==> src/rtl/mem_arbiter_if.sv <==
// Requester-side port of the memory arbiter: one request/ack handshake
// carrying a single 16-bit read or write.
interface mem_arbiter_if;
    logic        req;
    logic        we;
    logic [15:0] addr;
    logic [15:0] wdata;
    logic        ack;
    logic [15:0] rdata;

    // A requester drives the request fields and waits for ack.
    modport master (
        output req, we, addr, wdata,
        input  ack, rdata
    );

    // The arbiter samples the request fields and returns ack/rdata.
    modport slave (
        input  req, we, addr, wdata,
        output ack, rdata
    );
endinterface

==> src/rtl/mem_arbiter.sv <==
// Two-port arbiter for the Hack memory-mapped bus. Port A (CPU data port)
// has fixed priority. Port B (loader / debug bridge) is forced through
// after STARVE_LIMIT consecutive lost arbitrations. One transaction at a
// time, always IDLE -> BUS -> RESP -> IDLE.
//
// state | meaning
// ------+-------------------------------------------------------------
// IDLE  | sample requests, pick owner, latch its command onto the bus
// BUS   | address/data/write strobe presented to the decoder
// RESP  | strobe dropped, read-back valid, owner acked for one cycle
module mem_arbiter #(
    parameter int STARVE_LIMIT = 4
) (
    input  logic         clk,
    input  logic         reset,
    mem_arbiter_if.slave port_a,
    mem_arbiter_if.slave port_b,
    output logic [15:0]  mem_address,
    output logic         mem_load,
    output logic [15:0]  mem_wdata,
    input  logic [15:0]  mem_rdata,
    output logic         busy
);

    typedef enum logic [1:0] {
        IDLE,
        BUS,
        RESP
    } state_t;

    localparam logic [3:0] LIMIT = 4'(STARVE_LIMIT);

    state_t     state;
    logic       owner_b;
    logic [3:0] starve_cnt;
    logic       any_req;
    logic       grant_b;

    // B wins when it is alone, or when it has lost LIMIT times in a row.
    assign any_req = port_a.req | port_b.req;
    assign grant_b = port_b.req & (~port_a.req | (starve_cnt == LIMIT));

    // Read-back is steered only to the port currently being acked.
    assign port_a.rdata = port_a.ack ? mem_rdata : 16'h0000;
    assign port_b.rdata = port_b.ack ? mem_rdata : 16'h0000;

    // Arbitration FSM; the bus command is copied at grant so requester
    // changes after that point cannot disturb the transfer in flight.
    always_ff @(posedge clk or posedge reset) begin
        if (reset) begin
            state       <= IDLE;
            owner_b     <= 1'b0;
            starve_cnt  <= 4'd0;
            mem_address <= 16'h0000;
            mem_load    <= 1'b0;
            mem_wdata   <= 16'h0000;
            busy        <= 1'b0;
            port_a.ack  <= 1'b0;
            port_b.ack  <= 1'b0;
        end else begin
            case (state)
                IDLE: begin
                    if (any_req) begin
                        owner_b     <= grant_b;
                        mem_address <= grant_b ? port_b.addr  : port_a.addr;
                        mem_load    <= grant_b ? port_b.we    : port_a.we;
                        mem_wdata   <= grant_b ? port_b.wdata : port_a.wdata;
                        busy        <= 1'b1;
                        state       <= BUS;
                    end
                    // Only an uninterrupted run of B losses counts toward the limit.
                    if (grant_b || !port_b.req) begin
                        starve_cnt <= 4'd0;
                    end else if (starve_cnt != LIMIT) begin
                        starve_cnt <= starve_cnt + 4'd1;
                    end
                end
                BUS: begin
                    mem_load   <= 1'b0;
                    port_a.ack <= ~owner_b;
                    port_b.ack <= owner_b;
                    state      <= RESP;
                end
                RESP: begin
                    port_a.ack <= 1'b0;
                    port_b.ack <= 1'b0;
                    busy       <= 1'b0;
                    state      <= IDLE;
                end
                default: begin
                    state <= IDLE;
                end
            endcase
        end
    end

endmodule

==> src/flat_wrapper.sv <==
// flat-port wrapper written by rule: the top's interface ports become plain ports
module mem_arbiter_flat 
#(
    parameter int STARVE_LIMIT = 4
)
  (clk, reset, mem_address, mem_load, mem_wdata, mem_rdata, busy, port_a_req, port_a_we, port_a_addr, port_a_wdata, port_a_ack, port_a_rdata, port_b_req, port_b_we, port_b_addr, port_b_wdata, port_b_ack, port_b_rdata);
  mem_arbiter_if port_a_i ();
  mem_arbiter_if port_b_i ();
  input  logic clk;
  input  logic reset;
  output logic [15:0] mem_address;
  output logic mem_load;
  output logic [15:0] mem_wdata;
  input  logic [15:0] mem_rdata;
  output logic busy;
  input wire logic [$bits(port_a_i.req)-1:0] port_a_req;
  input wire logic [$bits(port_a_i.we)-1:0] port_a_we;
  input wire logic [$bits(port_a_i.addr)-1:0] port_a_addr;
  input wire logic [$bits(port_a_i.wdata)-1:0] port_a_wdata;
  output wire logic [$bits(port_a_i.ack)-1:0] port_a_ack;
  output wire logic [$bits(port_a_i.rdata)-1:0] port_a_rdata;
  input wire logic [$bits(port_b_i.req)-1:0] port_b_req;
  input wire logic [$bits(port_b_i.we)-1:0] port_b_we;
  input wire logic [$bits(port_b_i.addr)-1:0] port_b_addr;
  input wire logic [$bits(port_b_i.wdata)-1:0] port_b_wdata;
  output wire logic [$bits(port_b_i.ack)-1:0] port_b_ack;
  output wire logic [$bits(port_b_i.rdata)-1:0] port_b_rdata;
  assign port_a_i.req = port_a_req;
  assign port_a_i.we = port_a_we;
  assign port_a_i.addr = port_a_addr;
  assign port_a_i.wdata = port_a_wdata;
  assign port_a_ack = port_a_i.ack;
  assign port_a_rdata = port_a_i.rdata;
  assign port_b_i.req = port_b_req;
  assign port_b_i.we = port_b_we;
  assign port_b_i.addr = port_b_addr;
  assign port_b_i.wdata = port_b_wdata;
  assign port_b_ack = port_b_i.ack;
  assign port_b_rdata = port_b_i.rdata;
  mem_arbiter #(.STARVE_LIMIT(STARVE_LIMIT)) u_core (.clk(clk), .reset(reset), .port_a(port_a_i), .port_b(port_b_i), .mem_address(mem_address), .mem_load(mem_load), .mem_wdata(mem_wdata), .mem_rdata(mem_rdata), .busy(busy));
endmodule
==> config.mk <==
export PLATFORM = ihp-sg13g2
export DESIGN_NAME = mem_arbiter_flat
export DESIGN_NICKNAME = d
export VERILOG_FILES = /design/src/rtl/mem_arbiter_if.sv /design/src/rtl/mem_arbiter.sv /design/src/flat_wrapper.sv
export SDC_FILE = /design/constraint.sdc
export NUM_CORES = 1
export LEC_CHECK = 0
export ABC_AREA = 1
export BUFFER_PORTS_ARGS = -buffer_cell sg13g2_buf_2
export CORE_ASPECT_RATIO = 0.7
export CORE_UTILIZATION = 52
export DETAILED_ROUTE_END_ITERATION = 8
export PLACE_DENSITY = 0.88
export SYNTH_ARGS = -nofsm -noshare
export SYNTH_HDL_FRONTEND = slang
export SYNTH_SLANG_ARGS = --single-unit
==> constraint.sdc <==
create_clock -name clk -period 3.3 [get_ports clk]
set_clock_uncertainty 0.1 [all_clocks]
set_input_delay 0.99 -clock clk [delete_from_list [all_inputs] [get_ports clk]]
set_output_delay 0.99 -clock clk [all_outputs]
set_load 0.05 [all_outputs]
== Yosys cells after proc, flatten, opt, wreduce, memory -nomap -nowiden ==
Index checks and enable logic that the tools add are counted.
Widths: inputs -> output; s select.
Word-level totals
  register bits: 43
  logic and storage cells: 46
Cells by class
  add/subtract/negate cells: 1
  eq/ne operators: 5
  muxes and demuxes: 15
  bitwise logic cells: 5
  reductions and logical operators: 11
Operators by type and width (number)
  $mux 16: 4
  $mux 4: 2
  $pmux 1 s2: 4
  $reduce_and 2->1: 4
  $reduce_bool 2->1: 4
  $add 4x1->4 const B: 1
  $eq 4x3->1 const B: 1
  $ne 4x3->1 const B: 1
  $pmux 2 s2: 1
  $mux 1: 3
  $eq 2x1->1 const B: 1
  $eq 2x2->1 const B: 1
  $logic_not 2->1: 1
  $mux 2: 1
  $ne 2x1->1 const B: 1
  $not 1->1: 2
  $or 1x1->1: 2
  $and 1x1->1: 1
  $logic_not 1->1: 1
  $logic_or 1x1->1: 1

== Logic depth before layout (Yosys ltp) ==
Gate-level depths: netlist of the first run.
  depth in word-level cells: 6
  gate-level depth with buffers: 9
  gate-level depth less buffers: 8

== Worst setup path after synthesis of the first run ==
OpenSTA, ideal clock, no wires.
  path type: input to output
  start: input mem_rdata[0]
  end: output port_a_rdata[0]
  arrival time: 1.202 ns
  setup slack: 1.008 ns
  cell stages on the path: 2
  buffers on the path: 0
  path through: nand2_1 -> inv_1
On the way
  longest elaborated chain between the ends: 1
Ends and longest elaborated chain
  start, declared: line flat_wrapper.sv:14  | input logic [15:0] mem_rdata;
  $mux 16: line mem_arbiter.sv:44  | assign port_a.rdata = port_a.ack ? mem_rdata : 16'h0000;
  end, declared: line flat_wrapper.sv:21  | output wire logic [$bits(port_a_i.rdata)-1:0] port_a_rdata;
No other way between the ends.

== Worst setup path after layout of the first run ==
  start: input mem_rdata[12]
  end: output port_a_rdata[12]
Same word-level chain as after synthesis.

==> reports/qor.csv, run 1 <==
stage;metric;value;unit
floorplanning;core;9180;um^2
clock_tree;cts_buffers;9;
final_layout;nNetsFinal;666;
final_layout;regArea;2110;um^2
sta;period_needed;2.39;ns
sta;slew_viol_final;0;
clock_tree;cts_resized;0;
placed_design;place_area;6320;um^2
yosys;synth.distinct_cells;21;
sta;worst-slew-pin-transition;0.233;ns
sta;worst_slack;0.912;ns
yosys;postSynthAreaPerCell;12.2;um^2
placed_design;place_hpwl;10.4;mm
sta;max_freq;419;MHz
floorplanning;die_h;116;um
yosys;yosysSeqAreaShare;0.429;
route;drtPass1Iterations;4;
status;status;completed;
sta;setup_tns;0;ns
final_layout;utilization;0.705;
final_layout;multiInputGateArea;1970;um^2
yosys;yosys_warnings;1;
sta;hold_viol_final;0;
yosys;yosysMostFrequentCell;inv_1;
worst_setup_path;crit_chain;buf_2, nand2_1, inv_1, buf_2;
route;drt-initial-drc-count;148;
worst_setup_path;crit_arrival;1.30;ns
clock_tree;path_clk_slew;0.04;ns
clock_tree;hold_buffers;0;
worst_setup_path;rrSetupSlack;1.83;ns
run;cap_violations;0;
sta;maxSlewHeadroom;0.907;
power;ir_drop;0.00624;V
final_layout;fill_cells;484;
yosys;ys_top_cells_by_count;inv_1 (104), nand2_1 (102), nand3_1 (67), dfrbpq_1 (43), nand2_2 (32);
grt;grt_pass1_wl;18.8;mm
yosys;yosysTopAreaCell;dfrbpq_1;
worst_setup_path;crit_fanout;2;
clock_tree;cts.path.max_buffers;2;
worst_setup_path;slowest_delay;0.14;ns
sta;fin_crit_sh;0.724;
yosys;syn-cell-area;4910;um^2
power;power_density;397;nW/um^2
worst_setup_path;crit_top_cell;buf_2;
worst_setup_path;setup.worst_path.class;primary input to output pin;
placed_design;gp_congestion;0.570;
sta;rsz0062_at_grt;false;
power;intPower;1500;uW
grt;antenna_found_initial;0;
worst_setup_path;critical_path_buf_inv_count;3;
yosys;netlist.area_leader.share;0.429;
floorplanning;placementRows;21;
grt;grt_pass1_vias;3022;
floorplanning;num_io_pins;154;
floorplanning;start_util;0.534;
clock_tree;h-tree-depth;3;
yosys;synthTopCellsByArea;dfrbpq_1 (43%), nand2_1 (15%), nand3_1 (12%);
worst_setup_path;cp.required;2.21;ns
worst_setup_path;worstSetupStartpointType;primary input;
clock_tree;insertion_delay;0.22;ns
floorplanning;tap_cells;0;
yosys;ys_ff_latch;43;
clock_tree;post_cts.repair.setup_buffers;0;
route;drc;0;
yosys;synth_comb_area_leader;simple AND/OR/NAND/NOR gates;
final_layout;drive_above_1_share;0.346;
yosys;synthCells;401;
sta;drv_fanout;0;
placed_design;port_buffers;153;
floorplanning;die_area;17600;um^2
yosys;synth-main-ff-cell;dfrbpq_1;
clock_tree;clk_root_buffer_cell;buf_4;
floorplanning;die-width;151;um
grt;overflow;0;
power;power.switching;1070;uW
hold_path;hp-class;register to register;
route;drt_wl_total;12.2;mm
sta;final-setup-viol-count;0;
yosys;synth_mux_area_frac;0;
final_layout;fin_area;6480;um^2
route;ant_nets;0;
yosys;synth-xor-area-share;0.00591;
grt;grt_max_degree;9;
power;swShare;0.415;
yosys;synth_nets;487;
clock_tree;cts_tree;built;
worst_setup_path;critPathTopFamily;buffers and inverters;
clock_tree;cts_sinks;43;
worst_setup_path;slowest_stage;buf_2;
power;seqPwrFrac;0.445;
power;clockPowerShare;0.085;
final_layout;area_growth;31.9;%
sta;hold_slack;0.196;ns
yosys;synth_simple_gate_area_frac;0.382;
yosys;synth_compound_area_frac;0.0129;
power;p_comb_frac;0.469;
power;leakage;0.207;uW
route;avgRoutedWirePerCell;20.9;um
route;routed_via_density;4.86;
grt;track_usage;0.0928;
route;vias;2836;
worst_setup_path;cp-end-kind;output pin;
final_layout;diodes;0;
placed_design;dp_slack;0.915;ns
## routing by layer
| layer | track usage | share of wire | vias to the layer above | routed length (um) |
|---|---|---|---|---|
| Metal3 | 0.159 | 0.46 | 39 | 5550 |
| Metal4 | 0 | 0.012 | 0 | 147 |
| Metal5 | 0 | 0 | - | 0 |
| Metal1 | - | - | 1560 | - |
| Metal2 | 0.218 | 0.53 | 1237 | 6470 |
## layout by cell type, fill, tap and decap left out
cell type / instances
xor2_1: 1
inv_4: 2
dfrbpq_1: 43
nor3_1: 4
nor2_2: 5
nand2_1: 102
nor2b_1: 1
buf_2: 153
xnor2_1: 1
and2_1: 1
nor2_1: 7
nand2_2: 32
inv_2: 1
o21ai_1: 3
buf_1: 36
nand2b_1: 2
a21oi_1: 4
nand3_1: 67
inv_1: 109
buf_4: 9
## logic make-up after synthesis
| group | Yosys count |
|---|---|
| AOI/OAI and AO/OA | 7 |
| DFF | 43 |
| buffers and inverters | 128 |
| and+or+nand+nor | 221 |
| xor gates and xnor gates | 2 |
## worst register-to-register path, delay by kind of cell, from the launching register on
family / cells / stage delay (ns)
buffers and inverters: 4 / 0.60
flip-flops: 1 / 0.23
AND/OR/NAND/NOR: 4 / 0.42
## metrics by stage
| step | power, uW | cells |
|---|---|---|
| global placement | 2340 | 569 |
| CTS | 2590 | 583 |
| detailed placement | 2370 | 569 |
| finish | 2570 | 583 |
| floorplan | 2000 | 401 |
| global route | 2710 | 583 |
## worst paths after layout
check                                 from                   end  depth (start not counted)
min in group asynchronous            reset   u_core.mem_wdata[9]                          2
hold / removal             u_core.mem_load       u_core.mem_load                          2
setup / recovery             mem_rdata[12]      port_a_rdata[12]                          4
max in group asynchronous            reset  u_core.starve_cnt[1]                          5
setup reg to reg           u_core.state[1]   u_core.mem_wdata[6]                          8
hold reg to reg            u_core.mem_load       u_core.mem_load                          2
## layout make-up
type	count	area share
Inverter	107	0.0919
Clock buffer	9	0.0202
Sequential cell	43	0.325
Multi-Input combinational cell	230	0.304
Clock inverter	5	0.00420
Timing Repair Buffer	189	0.255
## flip-flops by register name, indices dropped and copies added, names as in the netlist
signal              flops
u_core.owner_b          1
u_core.port_b.ack       1
u_core.state            2
u_core.mem_address     16
u_core.busy             1
u_core.port_a.ack       1
u_core.starve_cnt       4
u_core.mem_load         1
u_core.mem_wdata       16
## power groups by stage
stage          Combinational [uW]  Sequential, uW  Clock (uW)
2_1_floorplan                 526            1470           0
3_3_place_gp                 1190            1150           0
3_5_place_dp                 1210            1150           0
4_1_cts                      1210            1150         227
5_1_grt                      1300            1160         251
6_report                     1210            1150         219
Power figures use the tool's default switching activity.
==> inputs of run 2 (changes only) <==
--- a/config.mk
+++ b/config.mk
@@ -8,9 +8,9 @@
 export ABC_AREA = 1
 export BUFFER_PORTS_ARGS = -buffer_cell sg13g2_buf_2
 export CORE_ASPECT_RATIO = 0.7
-export CORE_UTILIZATION = 52
+export CORE_UTILIZATION = 43
 export DETAILED_ROUTE_END_ITERATION = 8
-export PLACE_DENSITY = 0.88
+export PLACE_DENSITY = 0.78
 export SYNTH_ARGS = -nofsm -noshare
 export SYNTH_HDL_FRONTEND = slang
 export SYNTH_SLANG_ARGS = --single-unit
==> constraint.sdc (replaced) <==
create_clock -name clk -period 1.9 [get_ports clk]
set_clock_uncertainty 0.1 [all_clocks]
set_input_delay 0.57 -clock clk [delete_from_list [all_inputs] [get_ports clk]]
set_output_delay 0.57 -clock clk [all_outputs]
set_load 0.05 [all_outputs]
==> run 2 against run 1 <==
Compared with the run above:
- clock power is 76% higher
- critical path depth stayed put
- combinational power is 74% higher
- largest power group unchanged
- global-route usage is 0.80 points lower
==> reports/qor.csv, run 2 (synthesis results as in run 1) <==
stage;metric;value;unit;change
power;power.switching;1850;uW;+74%
clock_tree;h-tree-depth;3;;unchanged
floorplanning;die-width;163;um;+7.7%
floorplanning;num_io_pins;154;;unchanged
route;vias;2794;;-1.5%
floorplanning;start_util;0.444;;-0.0907
floorplanning;placementRows;23;;+9.5%
placed_design;gp_congestion;0.576;;+1.0%
worst_setup_path;r2r-start;u_core.state[1];;
grt;grt_max_degree;9;;unchanged
route;ant_nets;0;;unchanged
final_layout;top_regs;u_core.mem_address: 16 flops, u_core.mem_wdata: 16 flops, u_core.starve_cnt: 4 flops;;
final_layout;final_cell_mix;buf_2 (160), inv_1 (109), nand2_1 (102);;
grt;grt_pass1_vias;2953;;-2.3%
power;intPower;2630;uW;+75%
run;cap_violations;0;;unchanged
clock_tree;insertion_delay;0.23;ns;about the same
final_layout;final_common_cell;buf_2;;
final_layout;drive_above_1_share;0.362;;+0.0154
worst_setup_path;setup.worst_path.class;register to output pin;;
route;drt_wl_total;12.6;mm;+3.6%
clock_tree;post_cts.repair.setup_buffers;0;;unchanged
clock_tree;cts.path.max_buffers;2;;unchanged
worst_setup_path;crit_fanout;8;;+6
final_layout;area_growth;32.9;%;
final_layout;fin_cells;583;;unchanged
power;ir_drop;0.0100;V;+60%
sta;max_freq;623;MHz;
floorplanning;die_area;20200;um^2;+15%
placed_design;port_buffers;153;;unchanged
clock_tree;cts_buffers;9;;unchanged
sta;hold_viol_final;0;;unchanged
worst_setup_path;cp.required;1.23;ns;-0.98 ns
worst_setup_path;slowest_stage;dfrbpq_1;;
worst_setup_path;r2r_cells;7;;-1
clock_tree;cts_tree;built;;
sta;maxSlewHeadroom;0.904;;-0.00310
route;avgRoutedWirePerCell;21.6;um;+3.6%
sta;rsz0062_at_grt;false;;
route;drtPass1Iterations;4;;unchanged
route;routed_via_density;4.79;;-1.5%
sta;worst-slew-pin-transition;0.241;ns;+0.00778 ns
sta;drv_fanout;0;;unchanged
power;seqPwrFrac;0.444;;about the same
worst_setup_path;slowest_delay;0.24;ns;+0.10 ns
clock_tree;clk_root_buffer_cell;buf_4;;
clock_tree;path_clk_slew;0.05;ns;about the same
final_layout;multiInputGateArea;1970;um^2;unchanged
worst_setup_path;r2r-end;u_core.mem_address[3];;
clock_tree;hold_buffers;0;;unchanged
placed_design;dpl.cell_count;569;;unchanged
grt;overflow;0;;unchanged
sta;fin_crit_sh;0.845;;
final_layout;diodes;0;;unchanged
worst_setup_path;crit_chain;buf_1, nand2_1, inv_1, buf_2;;
placed_design;place_hpwl;10.8;mm;+4.0%
sta;period_needed;1.61;ns;
worst_setup_path;crit_path_start;u_core.port_b.ack;;
route;drt-initial-drc-count;141;;-4.7%
power;leakage;0.317;uW;+53%
floorplanning;die_h;124;um;+7.0%
floorplanning;tap_cells;0;;unchanged
sta;final-setup-viol-count;0;;unchanged
final_layout;fill_cells;651;;+35%
grt;track_usage;0.0848;;-0.00797
power;power_density;687;nW/um^2;+73%
worst_setup_path;worstSetupStartpointType;register;;
grt;grt_pass1_wl;19.4;mm;+2.8%
floorplanning;core;11100;um^2;+20%
worst_setup_path;crit_arrival;0.94;ns;-0.36 ns
clock_tree;cts_sinks;43;;unchanged
clock_tree;cts_resized;0;;unchanged
status;status;completed;;
power;swShare;0.414;;-0.00133
power;clockPowerShare;0.086;;about the same
worst_setup_path;rrSetupSlack;0.57;ns;-1.26 ns
route;drc;0;;unchanged
final_layout;nNetsFinal;666;;unchanged
worst_setup_path;cp-end-kind;output pin;;
sta;slew_viol_final;0;;unchanged
sta;setup_tns;0;ns;unchanged
final_layout;regArea;2110;um^2;unchanged
power;p_comb_frac;0.470;;about the same
hold_path;hp-class;register to register;;
worst_setup_path;crit_end;port_b_rdata[12];;
grt;antenna_found_initial;0;;unchanged
[run 2: cell types whose count changed in the layout (fill, tap and decap cells not counted)]
cell / change
buf_1: -9
buf_8: +2
buf_2: +7
[run 2: final cells by class]
cell class,instances,share of cell area
multi-input combinational,230,0.302
clock buffer,9,0.0200
sequential,43,0.323
timing repair buffer,189,0.260
inverter,107,0.0913
clock inverter,5,0.00417
[run 2: how the worst min path moves through the flow]
| stage | from | cells after the start | slack [ns] | end |
|---|---|---|---|---|
| 2_1_floorplan | u_core.owner_b | 2 | 0.18 | u_core.port_b.ack |
| 3_3_place_gp | u_core.mem_wdata[4] | 2 | 0.18 | u_core.mem_wdata[4] |
| 3_5_place_dp | u_core.mem_wdata[4] | 2 | 0.18 | u_core.mem_wdata[4] |
| 4_1_cts | u_core.mem_address[15] | 2 | 0.20 | u_core.mem_address[15] |
| 5_1_grt | u_core.mem_wdata[14] | 2 | 0.21 | u_core.mem_wdata[14] |
| 6_report | u_core.mem_wdata[4] | 2 | 0.20 | u_core.mem_wdata[4] |
[run 2: per-stage QoR]
step                      hold slack, ns  instance area, um^2  power [uW]   util  setup WS, ns
final                              0.195                 6520        4480  0.590         0.295
after global routing               0.208                 6520        4730  0.590         0.200
after CTS                          0.197                 6520        4520  0.590         0.280
after detailed placement           0.184                 6360        4140  0.575         0.260
after global placement             0.183                 6360        4090  0.575         0.326
after floorplan                    0.183                 4910        3470      -         0.272
[run 2: per-layer routing]
metal   vias up  global-route usage  wire, um
Metal1     1562                   -         -
Metal2     1192               0.215      7080
Metal3       34               0.133      5410
Metal4        6                   0       101
Metal5        -                   0        21
[run 2: power by group through the flow]
stage / Combinational (uW) / Clock [uW] / Sequential, uW
2_1_floorplan: 913 / 0 / 2550
4_1_cts: 2130 / 395 / 2000
3_3_place_gp: 2090 / 0 / 2000
5_1_grt: 2270 / 431 / 2030
3_5_place_dp: 2130 / 0 / 2000
6_report: 2110 / 385 / 1990
[run 2: critical path, delay by kind of cell (launching register included)]
| family | cells | cell delay (ns) |
|---|---|---|
| buffers and inverters | 3 | 0.38 |
| DFF | 1 | 0.24 |
| and+or+nand+nor | 1 | 0.08 |
